<file path="config.mk">
export PLATFORM = asap7
export DESIGN_NAME = spi_byte_slave
export DESIGN_NICKNAME = d
export VERILOG_FILES = /design/src/rtl/spi_byte_slave.sv
export SDC_FILE = /design/constraint.sdc
export NUM_CORES = 1
export LEC_CHECK = 0
export BUFFER_PORTS_ARGS = -buffer_cell BUFx4_ASAP7_75t_R
export CORE_MARGIN = 1.5
export CORE_UTILIZATION = 35
export CORNER = BC
export DETAILED_ROUTE_END_ITERATION = 10
export PLACE_DENSITY = 0.65
export SYNTH_ARGS = -nofsm -noshare
export SYNTH_HDL_FRONTEND = slang
export SYNTH_SLANG_ARGS = --single-unit
</file>
<file path="constraint.sdc">
# times in ps, capacitances in fF
create_clock -name clk -period 148 [get_ports clk]
set_input_delay 22.2 -clock clk [delete_from_list [all_inputs] [get_ports clk]]
set_output_delay 22.2 -clock clk [all_outputs]
set_load 1 [all_outputs]
</file>
<file path="src/rtl/spi_byte_slave.sv">
// spi_byte_slave: SPI mode-0 slave front end.
// Synchronizes sclk/mosi/cs_n into clk, deserializes MSB-first bytes into
// single-cycle rx_valid pulses and serializes a response byte onto miso.
// Optional feature macro: SPI_BYTE_TX_EN (TX shift register and miso drive).
// With SPI_BYTE_TX_EN undefined, miso is tied low and tx_byte is ignored.
module spi_byte_slave #(
   parameter int SYNC_STAGES = 2
) (
   input  logic       clk,
   input  logic       rst_n,
   input  logic       sclk,
   input  logic       mosi,
   input  logic       cs_n,
   output logic       miso,
   output logic [7:0] rx_byte,
   output logic       rx_valid,
   output logic       rx_first,
   output logic       frame_err,
   output logic       cs_active,
   input  logic [7:0] tx_byte
);

   typedef enum logic {IDLE, ACTIVE} state_t;

   // Synchronizer chains; bit SYNC_STAGES-1 is the synchronized value.
   logic [SYNC_STAGES-1:0] sclk_sync_q, sclk_sync_d;
   logic [SYNC_STAGES-1:0] mosi_sync_q, mosi_sync_d;
   logic [SYNC_STAGES-1:0] cs_sync_q, cs_sync_d;
   logic                   sclk_prev_q, sclk_prev_d;
   logic                   cs_prev_q, cs_prev_d;
   logic                   sclk_s, mosi_s, cs_s;
   logic                   sclk_rise, sclk_fall, cs_fall, cs_rise;

   state_t     state_q, state_d;
   logic [2:0] bit_cnt_q, bit_cnt_d;
   // Only 7 bits are kept: the 8th bit goes straight into rx_byte.
   logic [6:0] rx_shift_q, rx_shift_d;
   logic       first_q, first_d;
   logic [7:0] rx_byte_q, rx_byte_d;
   logic       rx_valid_q, rx_valid_d;
   logic       rx_first_q, rx_first_d;
   logic       frame_err_q, frame_err_d;
   logic       frame_live;

   // Shift each pin into its synchronizer and keep one extra stage for edges.
   always_comb begin
      sclk_sync_d = {sclk_sync_q[SYNC_STAGES-2:0], sclk};
      mosi_sync_d = {mosi_sync_q[SYNC_STAGES-2:0], mosi};
      cs_sync_d   = {cs_sync_q[SYNC_STAGES-2:0], cs_n};
      sclk_prev_d = sclk_s;
      cs_prev_d   = cs_s;
   end

   assign sclk_s    = sclk_sync_q[SYNC_STAGES-1];
   assign mosi_s    = mosi_sync_q[SYNC_STAGES-1];
   assign cs_s      = cs_sync_q[SYNC_STAGES-1];
   assign sclk_rise = sclk_s & ~sclk_prev_q;
   assign sclk_fall = ~sclk_s & sclk_prev_q;
   assign cs_fall   = ~cs_s & cs_prev_q;
   assign cs_rise   = cs_s & ~cs_prev_q;

   // Synchronizer registers; cs_n chain resets to deselected to avoid a false cs_fall.
   always_ff @(posedge clk or negedge rst_n) begin
      if (!rst_n) begin
         sclk_sync_q <= '0;
         mosi_sync_q <= '0;
         cs_sync_q   <= '1;
         sclk_prev_q <= 1'b0;
         cs_prev_q   <= 1'b1;
      end else begin
         sclk_sync_q <= sclk_sync_d;
         mosi_sync_q <= mosi_sync_d;
         cs_sync_q   <= cs_sync_d;
         sclk_prev_q <= sclk_prev_d;
         cs_prev_q   <= cs_prev_d;
      end
   end

   // Frame FSM and RX deserializer: next state, bit counter and byte delivery.
   always_comb begin
      state_d     = state_q;
      bit_cnt_d   = bit_cnt_q;
      rx_shift_d  = rx_shift_q;
      first_d     = first_q;
      rx_byte_d   = rx_byte_q;
      rx_valid_d  = 1'b0;
      rx_first_d  = rx_first_q;
      frame_err_d = 1'b0;
      // A cs_fall coinciding with sclk_rise counts that edge as bit 1.
      frame_live  = (state_q == ACTIVE) || cs_fall;

      if ((state_q == IDLE) && cs_fall) begin
         state_d   = ACTIVE;
         first_d   = 1'b1;
         bit_cnt_d = 3'd0;
      end

      if (frame_live && sclk_rise) begin
         rx_shift_d = {rx_shift_q[5:0], mosi_s};
         bit_cnt_d  = bit_cnt_q + 3'd1;
         if (bit_cnt_q == 3'd7) begin
            rx_byte_d  = {rx_shift_q, mosi_s};
            rx_valid_d = 1'b1;
            rx_first_d = first_q;
            first_d    = 1'b0;
         end
      end

      // Evaluated after the rise so a byte completing on this cycle is not an error.
      if ((state_q == ACTIVE) && cs_rise) begin
         frame_err_d = (bit_cnt_d != 3'd0);
         bit_cnt_d   = 3'd0;
         rx_shift_d  = '0;
         state_d     = IDLE;
      end
   end

   // FSM and RX state registers.
   always_ff @(posedge clk or negedge rst_n) begin
      if (!rst_n) begin
         state_q     <= IDLE;
         bit_cnt_q   <= 3'd0;
         rx_shift_q  <= '0;
         first_q     <= 1'b0;
         rx_byte_q   <= 8'h00;
         rx_valid_q  <= 1'b0;
         rx_first_q  <= 1'b0;
         frame_err_q <= 1'b0;
      end else begin
         state_q     <= state_d;
         bit_cnt_q   <= bit_cnt_d;
         rx_shift_q  <= rx_shift_d;
         first_q     <= first_d;
         rx_byte_q   <= rx_byte_d;
         rx_valid_q  <= rx_valid_d;
         rx_first_q  <= rx_first_d;
         frame_err_q <= frame_err_d;
      end
   end

   assign rx_byte   = rx_byte_q;
   assign rx_valid  = rx_valid_q;
   assign rx_first  = rx_first_q;
   assign frame_err = frame_err_q;
   assign cs_active = ~cs_s;

`ifdef SPI_BYTE_TX_EN
   // miso is the MSB of this register, so clearing it deselects the line.
   logic [7:0] tx_shift_q, tx_shift_d;

   // TX serializer: load at frame start, reload at byte boundaries, else shift.
   always_comb begin
      tx_shift_d = tx_shift_q;
      if ((state_q == IDLE) && cs_fall) begin
         tx_shift_d = tx_byte;
      end else if (state_q == ACTIVE) begin
         if (cs_rise) begin
            tx_shift_d = 8'h00;
         end else if (sclk_fall) begin
            if (bit_cnt_q == 3'd0) begin
               tx_shift_d = tx_byte;
            end else begin
               tx_shift_d = {tx_shift_q[6:0], 1'b0};
            end
         end
      end
   end

   // TX shift register.
   always_ff @(posedge clk or negedge rst_n) begin
      if (!rst_n) begin
         tx_shift_q <= 8'h00;
      end else begin
         tx_shift_q <= tx_shift_d;
      end
   end

   assign miso = tx_shift_q[7];
`else
   logic tx_byte_unused;
   assign tx_byte_unused = ^tx_byte;
   assign miso           = 1'b0;
`endif

endmodule

</file>
# --- Word level (Yosys, flattened, before mapping) ---
# Cells that the tools add are included.
op_classes:
  add_sub_neg: 1
  n_eq_ne: 1
  mux: 13
  n_bitwise: 7
  n_reduce_logical: 8
ops:
  columns: ["operator", "n"]
  rows:
  - ["$mux W7", 2]
  - ["$mux W3", 3]
  - ["$mux W1", 8]
  - ["$not A1 Y1", 4]
  - ["$reduce_bool A2 Y1", 2]
  - ["$add A3 B1 Y3 const B", 1]
  - ["$and A1 B1 Y1", 3]
  - ["$eq A3 B3 Y1 const B", 1]
  - ["$logic_and A1 B1 Y1", 3]
  - ["$reduce_bool A3 Y1", 1]
  - ["$reduce_and A2 Y1", 1]
  - ["$logic_or A1 B1 Y1", 1]
totals:
  reg_bits: 31
  elab_cells: 43

# --- Depth between registers and ports, before layout ---
# Gate-level depths: netlist of the first run.
depth:
  depth_word: 7
  ltp_mapped: 5
  mapped_depth_nobuf: 4

# --- Worst setup path before layout of the first run ---
# No wires, ideal clock.
synth_timing:
  path_type: "reg2reg"
  start: "register bit_cnt_q[0]"
  end: "register frame_err_q, in the netlist frame_err"
  t_arrival_ps: 134.8
  t_required_ps: 133.2
  path_slack_ps: -1.6
  path_stages_with_launch: 5
  cell_sequence: "DFFASRHQNx1 OR2x6 NOR2x2 NAND3x2 OA211x2"
synth_between:
  elab_chain_len: 4
synth_lines:
  columns: ["item", "line_no", "source"]
  rows:
  - ["start, declared", "35", "logic [2:0] bit_cnt_q, bit_cnt_d;"]
  - ["start signal, assigned", "131", "bit_cnt_q <= bit_cnt_d;"]
  - ["$add A3 B1 Y3 or $mux W3 (tied branches)", "100, 92", null]
  - ["$mux W3 (*)", "98", "if (frame_live && sclk_rise) begin"]
  - ["$reduce_bool A3 Y1 (*)", "111", "frame_err_d = (bit_cnt_d != 3'd0);"]
  - ["$mux W1 (*)", "110", "if ((state_q == ACTIVE) && cs_rise) begin"]
  - ["named net frame_err_d", "42", "logic frame_err_q, frame_err_d;"]
  - ["end signal, assigned", "137", "frame_err_q <= frame_err_d;"]
  - ["end, declared", "42", null]
# Mark *: on every way through the listed nets, which the timed path passes. The rest lies on a longest branch.
# A chain may end at the register's enable or synchronous reset.

# --- Final worst setup path of the first run ---
layout_timing:
  start: "register cs_sync_q[1]"
  end: "register rx_shift_q[3]"
layout_between:
  elab_chain_len: 5
layout_lines:
  columns: ["item", "line_no", "source"]
  rows:
  - ["start, declared", "28", "logic [SYNC_STAGES-1:0] cs_sync_q, cs_sync_d;"]
  - ["start signal, assigned", "73", "cs_sync_q <= cs_sync_d;"]
  - ["$not A1 Y1", "59", "assign cs_fall = ~cs_s & cs_prev_q;"]
  - ["$and A1 B1 Y1", "59", null]
  - ["$logic_or A1 B1 Y1", "90", "frame_live = (state_q == ACTIVE) || cs_fall;"]
  - ["$logic_and A1 B1 Y1", "98", null]
  - ["$reduce_bool A2 Y1 (no line)", null, null]
  - ["end signal, assigned", "132", "rx_shift_q <= rx_shift_d;"]
  - ["end, declared", "37", "logic [6:0] rx_shift_q, rx_shift_d;"]
# Several ways; a longest one is shown, not always the timed one.

==> results.toml, run 1 <==
[floorplanning]
chipWidth_um = 10.60
ioPinCount = 26
fp.dieArea_um2 = 112.4
start_util = 0.3672
core.rowCount = 27
coreArea_um2 = 55.11
die_h_um = 10.60

[sta]
finalHoldViolCount = 0
rsz0062_at_grt = "true"
setup_viol = 0
max_freq_ghz = 6.848
min_period_ps = 146.0
worst_pin_slew_ps = 59.34
clock-skew-final_ps = 2.760
slew_viol_final = 0
whs_ps = 4.390
finalCritPeriodShare = 0.9867
slew_headroom = 0.8146

[critical_path]
arrival_ps = 169
reg2regPathDepth = 5
cp-end-kind = "flip-flop"
cp-start-kind = "flip-flop"
worstPathRequired_ps = 171
crit_type = "flip-flop to flip-flop"
path_max_fanout = 7

[status]
status = "finished, final reports clean"

[cts]
postCtsSetupBuffers = 0
cts-resized-gates = 0
cts-root-buf = "BUFx2"
numClockSinks = 31
cts_tree = "done"
clockBufferDepth = 2
cts_buffers = 5
insertion_delay_ps = 37
htreeDepth = 2
clk_pin_slew_ps = 21

[logic_synthesis]
ys_dominant_reg_cell = "DFFASRHQNx1"
synth_cells = 118
netlist_area_um2 = 20.24
yosysUniqueCellTypes = 28
synth_fa_ha_area_frac = 0.006484
synth_compound_gate_area_share = 0.1780
synth.most_common_cell = "DFFASRHQNx1"
synth_comb_area_leader = "compound AO/OA/AOI/OAI gates"
ys_ff_latch = 31
synth_top_area_cell = "DFFASRHQNx1"
yosysTopAreaCellShare = 0.5807
yosysSeqAreaShare = 0.5807
synth_common_cells = "31 x DFFASRHQNx1, 21 x INVx1, 13 x AND4x1"
async_reset_ff_frac = 1.000
synth-xor-area-share = 0
synth-simple-area-share = 0.1347
ys_warn_count = 1
syn_area_per_cell_um2 = 0.1715
synth_area_leaders = "DFFASRHQNx1 58%, AND4x1 6.6%, AOI21x1 5.2%, OAI22x1 5.0%, INVx1 4.5%"

[routing]
viasPerCell = 5.270
vias = 1270
drt_iter0_drc = 26
dr.max_layer_used = "M5"
m3WireLength_um = 153
wl_um = 309
m2_length_um = 126
first_pass_iters = 3
wl_m4_um = 22
wl_per_cell_um = 1.282
drtAntennaViolNets = 0
route.detailed.drc = 0

[layout]
fin_area_um2 = 26.71
final_layout_size_suffix_gt1_frac = 0.3369
nNetsFinal = 199
area_growth_pct = 31.99
fillers = 266
antennaDiodeCount = 0
multi_input_area_um2 = 6.459
regArea_um2 = 11.75

[placed_design]
port_buffers = 16
place.gp.congestion = 0.5074
placed_area_um2 = 25.35
dpl.hpwl_um = 244.3

[global_route]
grt.overflow.total = 0
grt_pass1_wl_um = 547
grt_start_max_net_pins = 32
grt_use_total = 0.03750
grt_pass1_vias = 1255

[job]
maxCapViolCount = 0

[pwr]
leakage_nw = 12.02
p_per_area_nw_per_um2 = 22440
peakVddDrop_uv = 4196

[hold_path]
min_path_type = "input port to async pin"
[flip-flops by register name, summed over array words and instances, names as in the netlist]
name and flops:
rx_first 1, bit_cnt_q 3, rx_shift_q 7, sclk_prev_q 1, first_q 1, rx_valid 1, rx_byte 8, mosi_sync_q 2
state_q 1, cs_sync_q 2, sclk_sync_q 2, cs_prev_q 1, frame_err 1
[power by group]
group | internal [W] | total (W) | switching (W) | leakage, nW
Clock | 0.000125 | 0.000237 | 0.000112 | 0.647
Combinational | 0.0000550 | 0.000115 | 0.0000600 | 8.05
Sequential | 0.000230 | 0.000248 | 0.0000174 | 3.32
Total | 0.000410 | 0.000599 | 0.000190 | 12.0
[cells in the final DEF (no fill, tap or decap), drive strengths merged]
master and n:
AND2 1, AND3 3, AND4 13, AND5 1, AO21 2, AO22 1
AOI21 9, AOI211 2, BUF 43, DFFASRHQN 31, INV 27, MAJ 1
NAND2 1, NAND3 1, NOR2 1, OA21 5, OA211 3, OAI22 7
OR2 1, OR3 2, TIEHI 31, TIELO 1
[cell type report]
| type | instances | share of cell area |
|---|---|---|
| flip-flops and latches | 31 | 0.4400 |
| clock buffers | 7 | 0.02893 |
| tie cells | 32 | 0.05240 |
| well taps | 54 | 0.05895 |
| inverters | 26 | 0.04585 |
| multi-input cells | 54 | 0.2418 |
| clock inverters | 1 | 0.002729 |
| repair buffers | 36 | 0.1294 |
[per-layer routing]
layer,up-vias,GRT usage
M1,501,-
M2,702,0.08037
M3,56,0.07327
M4,11,0.01515
M5,0,0.01454
M6,0,0
M7,-,0
[path summary, 6_finish.rpt]
| check | endpoint | from | slack, ps |
|---|---|---|---|
| setup / recovery | rx_shift_q[3]$_DFFE_PN0P_ | cs_sync_q[1]$_DFF_PN1_ | 2 |
| hold / removal | state_q$_DFFE_PN0P_ | rst_n | 4 |
| setup reg to reg | rx_shift_q[3]$_DFFE_PN0P_ | cs_sync_q[1]$_DFF_PN1_ | 2 |
| hold reg to reg | mosi_sync_q[1]$_DFF_PN0_ | mosi_sync_q[0]$_DFF_PN0_ | 32 |
| max in group asynchronous | cs_prev_q$_DFF_PN1_ | rst_n | 114 |
| min in group clk | sclk_sync_q[0]$_DFF_PN0_ | sclk | 11 |
[kinds of logic after synthesis]
kind of cell / count (synthesis)
AO/OA/AOI/OAI: 29
adder cells (fa/ha/maj): 1
buffers and inverters: 31
flip-flops: 31
other: 2
AND/OR/NAND/NOR: 24
[critical path: stages (launching register included)]
cell and delay [ps]:
DFFASRHQNx1 54, BUFx3 22, AND4x1 12, AO21x1 17, BUFx6f 17, OAI22x1 10
[timing repair]
item	4_1_cts	5_1_grt
endpoints found under the hold margin	34	0
hold buffers	7	0
endpoints found under the setup margin	0	8
[through the flow]
step	instances	total power [W]	TNS [ps]	setup WS, ps	util
floorplan	148	0.0003293	0	1.001	-
global placement	226	0.0003645	0	4.743	0.4601
detailed placement	226	0.0003663	0	3.765	0.4601
CTS	241	0.0006037	0	1.442	0.4847
global route	241	0.0006212	-7.211	-2.206	0.4847
finish	241	0.0005995	0	1.965	0.4847
No activity file was read; power rests on OpenSTA's default activity.
==> inputs of run 2 (changes only) <==
--- a/config.mk
+++ b/config.mk
@@ -6,11 +6,13 @@
 export NUM_CORES = 1
 export LEC_CHECK = 0
 export BUFFER_PORTS_ARGS = -buffer_cell BUFx4_ASAP7_75t_R
+export CELL_PAD_IN_SITES_DETAIL_PLACEMENT = 0
+export CELL_PAD_IN_SITES_GLOBAL_PLACEMENT = 1
 export CORE_MARGIN = 1.5
 export CORE_UTILIZATION = 35
 export CORNER = BC
 export DETAILED_ROUTE_END_ITERATION = 10
-export PLACE_DENSITY = 0.65
+export PLACE_DENSITY = 0.75
 export SYNTH_ARGS = -nofsm -noshare
 export SYNTH_HDL_FRONTEND = slang
 export SYNTH_SLANG_ARGS = --single-unit
==> constraint.sdc (replaced) <==
# times in ps, capacitances in fF
create_clock -name clk -period 148 [get_ports clk]
set_input_delay 37 -clock clk [delete_from_list [all_inputs] [get_ports clk]]
set_output_delay 37 -clock clk [all_outputs]
set_load 1 [all_outputs]
==> run 2 against run 1 <==
Net effect: the flow now finishes with violations (setup timing); register-to-register slack worse by 4 ps; non-clock buffer count increased by 10; design area up 4.5%; first-iteration DRC count grew 81%; critical path depth unchanged; fmax is 2.4% lower; sequential share of layout area down 1.9 points; core utilization up 2.2 points; via count grew 3.9%; largest cell class unchanged.
==> results.toml, run 2 (synthesis results as in run 1) <==
[job]
maxCapViolCount = 0

[cts]
cts-root-buf = "BUFx2"
clk_pin_slew_ps = 22
numClockSinks = 31
insertion_delay_ps = 37
cts_tree = "done"
cts_buffers = 5
htreeDepth = 2
clockBufferDepth = 2

[global_route]
grt_start_max_net_pins = 32
grt_use_total = 0.03845
grt_pass1_wl_um = 552
grt.overflow.total = 0
grt_pass1_vias = 1309

[sta]
max_freq_ghz = 6.682
finalHoldViolCount = 0
clock-skew-final_ps = 3.462
slew_viol_final = 0
worst_slack_ps = -1.663
tns_ps = -6.614
setup_viol = 9
worst_pin_slew_ps = 62.04
rsz0062_at_grt = "true"
min_period_ps = 149.7
whs_ps = 7.809
slew_headroom = 0.8061
finalCritPeriodShare = 1.011

[pwr]
p_per_area_nw_per_um2 = 21130
p_clk_frac = 0.367
p_int_w = 0.0004065
power_frac_comb = 0.213
peakVddDrop_uv = 3705
leakage_nw = 14.10
switchingPower_w = 0.0001833
swShare = 0.3108
p_seq_frac = 0.420

[floorplanning]
ioPinCount = 26
start_util = 0.3672
coreArea_um2 = 55.11
chipWidth_um = 10.60
core.rowCount = 27
die_h_um = 10.60
fp.dieArea_um2 = 112.4

[placed_design]
port_buffers = 16
place.gp.congestion = 0.5203
dpl.hpwl_um = 245.2
post-place-cells = 225

[critical_path]
cp-start-kind = "flip-flop"
crit_type = "flip-flop to flip-flop"
worstPathRequired_ps = 170
cp-end-kind = "flip-flop"
path_max_fanout = 7
arrival_ps = 172

[layout]
stdcell_count = 251
final_layout_size_suffix_gt1_frac = 0.3756
antennaDiodeCount = 0
largest_reg_flops = 8
area_growth_pct = 37.90
layout_common_cells = "31 x DFFASRHQNx1, 31 x TIEHIx1, 22 x BUFx3"
nNetsFinal = 209

[status]
violations = "setup timing"
status = "complete, but fails checks"

[routing]
first_pass_iters = 3
wl_per_cell_um = 1.311
vias = 1319
dr.max_layer_used = "M5"
route.detailed.drc = 0
viasPerCell = 5.255
m3WireLength_um = 168
wl_m4_um = 25
m2_length_um = 128
drtAntennaViolNets = 0
wl_um = 329
drt_iter0_drc = 47

[hold_path]
min_path_type = "input port to async pin"
## run 2: worst paths after layout
| path | from | endpoint | slack (ps) | depth (start not counted) |
|---|---|---|---|---|
| worst max-delay path | cs_sync_q[1]$_DFF_PN1_ | rx_shift_q[4]$_DFFE_PN0P_ | -2 | 5 |
| worst min-delay path | rst_n | sclk_prev_q$_DFF_PN0_ | 8 | 1 |
| worst max register to register | cs_sync_q[1]$_DFF_PN1_ | rx_shift_q[4]$_DFFE_PN0P_ | -2 | 5 |
| worst min register to register | cs_sync_q[0]$_DFF_PN1_ | cs_sync_q[1]$_DFF_PN1_ | 30 | 1 |
| max in group asynchronous | rst_n | cs_prev_q$_DFF_PN1_ | 111 | 1 |
| min in group clk | sclk | sclk_sync_q[0]$_DFF_PN0_ | 13 | 2 |
## run 2: layout make-up
cell class / instances / area [um^2]
fillers: 285 / 27.21
flip-flops and latches: 31 / 11.75
multi-input cells: 54 / 6.517
repair buffers: 46 / 4.651
well taps: 54 / 1.575
tie cells: 32 / 1.400
inverters: 26 / 1.225
clock buffers: 8 / 0.7873
## run 2: through the flow
step / total power (W) / cell area (um^2) / setup WS [ps] / util
global route: 0.0006114 / 27.91 / -5.417 / 0.5063
global placement: 0.0003634 / 25.27 / 4.771 / 0.4585
detailed placement: 0.0003658 / 25.27 / 1.998 / 0.4585
floorplan: 0.0003293 / 21.55 / 1.001 / -
finish: 0.0005898 / 27.91 / -1.663 / 0.5063
CTS: 0.0005845 / 26.86 / -2.152 / 0.4873
## run 2: critical path, cell delays in order, from the launching register on
cell	delay, ps
DFFASRHQNx1	55
BUFx3	22
AND4x1	12
AO21x1	17
BUFx6f	16
OAI22x1	11
## run 2: power by group through the flow
stage	Sequential [W]	Clock, W	Combinational (W)
6_report	0.000248	0.000216	0.000126
5_1_grt	0.000249	0.000230	0.000132
4_1_cts	0.000248	0.000222	0.000115
3_5_place_dp	0.000255	0	0.000111
3_3_place_gp	0.000254	0	0.000109
2_1_floorplan	0.000258	0	0.0000711
## run 2: routing by layer
metal,vias to the layer above,GRT usage
M1,521,-
M2,731,0.08067
M5,0,0.01454
M4,11,0.01875
M7,-,0
M6,0,0
M3,56,0.07437
## run 2: timing repair
item,CTS,global route
setup buffers,9,5
gates cloned,0,1
pin swaps,2,3
hold buffers,0,3
setup endpoints to repair,10,28
endpoints found under the hold margin,0,3
resized for setup,1,12
==> inputs of run 3 (changes only) <==
--- a/config.mk
+++ b/config.mk
@@ -8,7 +8,7 @@
 export BUFFER_PORTS_ARGS = -buffer_cell BUFx4_ASAP7_75t_R
 export CELL_PAD_IN_SITES_DETAIL_PLACEMENT = 0
 export CELL_PAD_IN_SITES_GLOBAL_PLACEMENT = 1
-export CORE_MARGIN = 1.5
+export CORE_MARGIN = 1
 export CORE_UTILIZATION = 35
 export CORNER = BC
 export DETAILED_ROUTE_END_ITERATION = 10
==> run 3 against run 2 <==
Net effect: count of clock-buffer cells in the layout stayed put; the flow still finishes with violations (setup timing); fmax is 0.70% higher; sequential share of layout area is 0.27 points higher; global-route usage is 1.1 points higher.
==> results.toml, run 3 (synthesis results as in run 1) <==
[pwr]
power_frac_comb = 0.210
p_seq_frac = 0.422
p_per_area_nw_per_um2 = 21170
peakVddDrop_uv = 4720
swShare = 0.3103
p_int_w = 0.0004050
p_clk_frac = 0.368
switchingPower_w = 0.0001822
leakage_nw = 14.07

[critical_path]
crit_type = "flip-flop to output pin"
slowest_stage = "DFFASRHQNx1"
cp_top_family = "flip-flops"
path_buf_inv = 1
reg2regPathDepth = 5
cp-start-kind = "flip-flop"
crit_chain = "BUFx4"
worstPathRequired_ps = 111
cp-end-kind = "output pin"
path_max_fanout = 4
max_stage_delay_ps = 51
worstSetupPathDepth = 1
arrival_ps = 112

[routing]
drtAntennaViolNets = 0
first_pass_iters = 2
route.detailed.drc = 0
wl_per_cell_um = 1.336
vias = 1312
wl_um = 334
drt_iter0_drc = 17
viasPerCell = 5.248

[layout]
fin_area_um2 = 27.73
antennaDiodeCount = 0
largest_reg_flops = 8
final_layout_size_suffix_gt1_frac = 0.3673
fillers = 286
area_growth_pct = 37.03
layout_common_cells = "31 x DFFASRHQNx1, 31 x TIEHIx1, 23 x BUFx3"
nNetsFinal = 208
regArea_um2 = 11.75
multi_input_area_um2 = 6.459
stdcell_count = 250

[floorplanning]
coreArea_um2 = 55.11
die_h_um = 9.603
start_util = 0.3672
chipWidth_um = 9.603
core.rowCount = 27
fp.dieArea_um2 = 92.22
ioPinCount = 26

[cts]
insertion_delay_ps = 36
cts-root-buf = "BUFx2"
htreeDepth = 2
numClockSinks = 31
clk_pin_slew_ps = 19
cts_tree = "done"
cts_buffers = 5
clockBufferDepth = 2

[hold_path]
whs_path_depth = 1
min_path_type = "input port to flip-flop"

[status]
status = "complete, but fails checks"
violations = "setup timing"

[placed_design]
port_buffers = 16
placed_area_um2 = 25.27
dpl.hpwl_um = 239.2
place.gp.congestion = 0.5092
post-place-cells = 225

[sta]
max_freq_ghz = 6.728
setup_viol = 4
finalCritPeriodShare = 1.004
min_period_ps = 148.6
rsz0062_at_grt = "true"
worst_slack_ps = -0.6267
clock-skew-final_ps = 2.784
finalHoldViolCount = 0
slew_headroom = 0.8116
slew_viol_final = 0
worst_pin_slew_ps = 60.29
tns_ps = -1.484

[global_route]
grt_pass1_wl_um = 554
grt_use_total = 0.04897
grt_pass1_vias = 1303
grt.overflow.total = 0
grt_start_max_net_pins = 32

[job]
maxCapViolCount = 0
## run 3: cell types whose count changed in the layout (fill, tap and decap cells not counted)
cell     before  now
BUFx4         6   10
NAND2x2       1    0
BUFx4f       10    6
BUFx3        22   23
BUFx2         9    7
NAND2x1       0    1
## run 3: power groups by stage
stage | registers, W | logic, W | clock network, W
after CTS | 0.000248 | 0.000116 | 0.000220
after floorplan | 0.000258 | 0.0000711 | 0
after global routing | 0.000249 | 0.000129 | 0.000226
after detailed placement | 0.000255 | 0.000111 | 0
after global placement | 0.000254 | 0.000109 | 0
final | 0.000248 | 0.000123 | 0.000216
## run 3: what timing repair did
item	4_1_cts	5_1_grt
hold endpoints to repair	0	1
pin swaps	1	9
hold buffers	0	1
gates resized for setup	0	11
setup buffers	10	4
setup endpoints to repair	11	24
cloned	0	2
## run 3: cell type report
class	instances	share of cell area
Tap cell	54	0.05678
Inverter	26	0.04416
Clock buffer	8	0.02839
Tie cell	32	0.05047
Timing Repair Buffer	45	0.1635
Multi-Input combinational cell	54	0.2329
Sequential cell	31	0.4238
## run 3: final timing paths
| path | to | slack, ps | from |
|---|---|---|---|
| setup / recovery | cs_active | -0.6 | cs_sync_q[1]$_DFF_PN1_ |
| hold / removal | mosi_sync_q[0]$_DFF_PN0_ | 3 | mosi |
| setup reg to reg | rx_byte[5]$_DFFE_PN0P_ | -0.4 | cs_prev_q$_DFF_PN1_ |
| hold reg to reg | mosi_sync_q[1]$_DFF_PN0_ | 31 | mosi_sync_q[0]$_DFF_PN0_ |
| max in group asynchronous | cs_sync_q[1]$_DFF_PN1_ | 103 | rst_n |
| min in group asynchronous | bit_cnt_q[1]$_DFF_PN0_ | 8 | rst_n |
## run 3: metal layers
metal	part of all wire	wire length, um	vias up	global-route usage
M1	-	-	519	-
M2	0.35	118	715	0.09480
M3	0.52	174	68	0.1007
M4	0.096	32	10	0.02327
M5	0.024	8	0	0.02096
M6	0	0	0	0
M7	0	0	-	0
## run 3: worst reg2reg max path, stage by stage, from the launching register on
cell         delay, ps
DFFASRHQNx1         49
INVx2               12
AO21x2              30
BUFx6f              21
AND4x1              15
AOI21x1             10
## run 3: stage by stage
step,hold WS [ps],setup WS (ps),util,power (W)
5_1_grt,0.4852,-5.210,0.5032,0.0006041
4_1_cts,1.345,-2.421,0.4886,0.0005842
6_report,3.140,-0.6267,0.5032,0.0005872
2_1_floorplan,11.21,1.001,-,0.0003293
3_5_place_dp,31.51,0.4520,0.4585,0.0003662
3_3_place_gp,31.11,1.991,0.4585,0.0003635
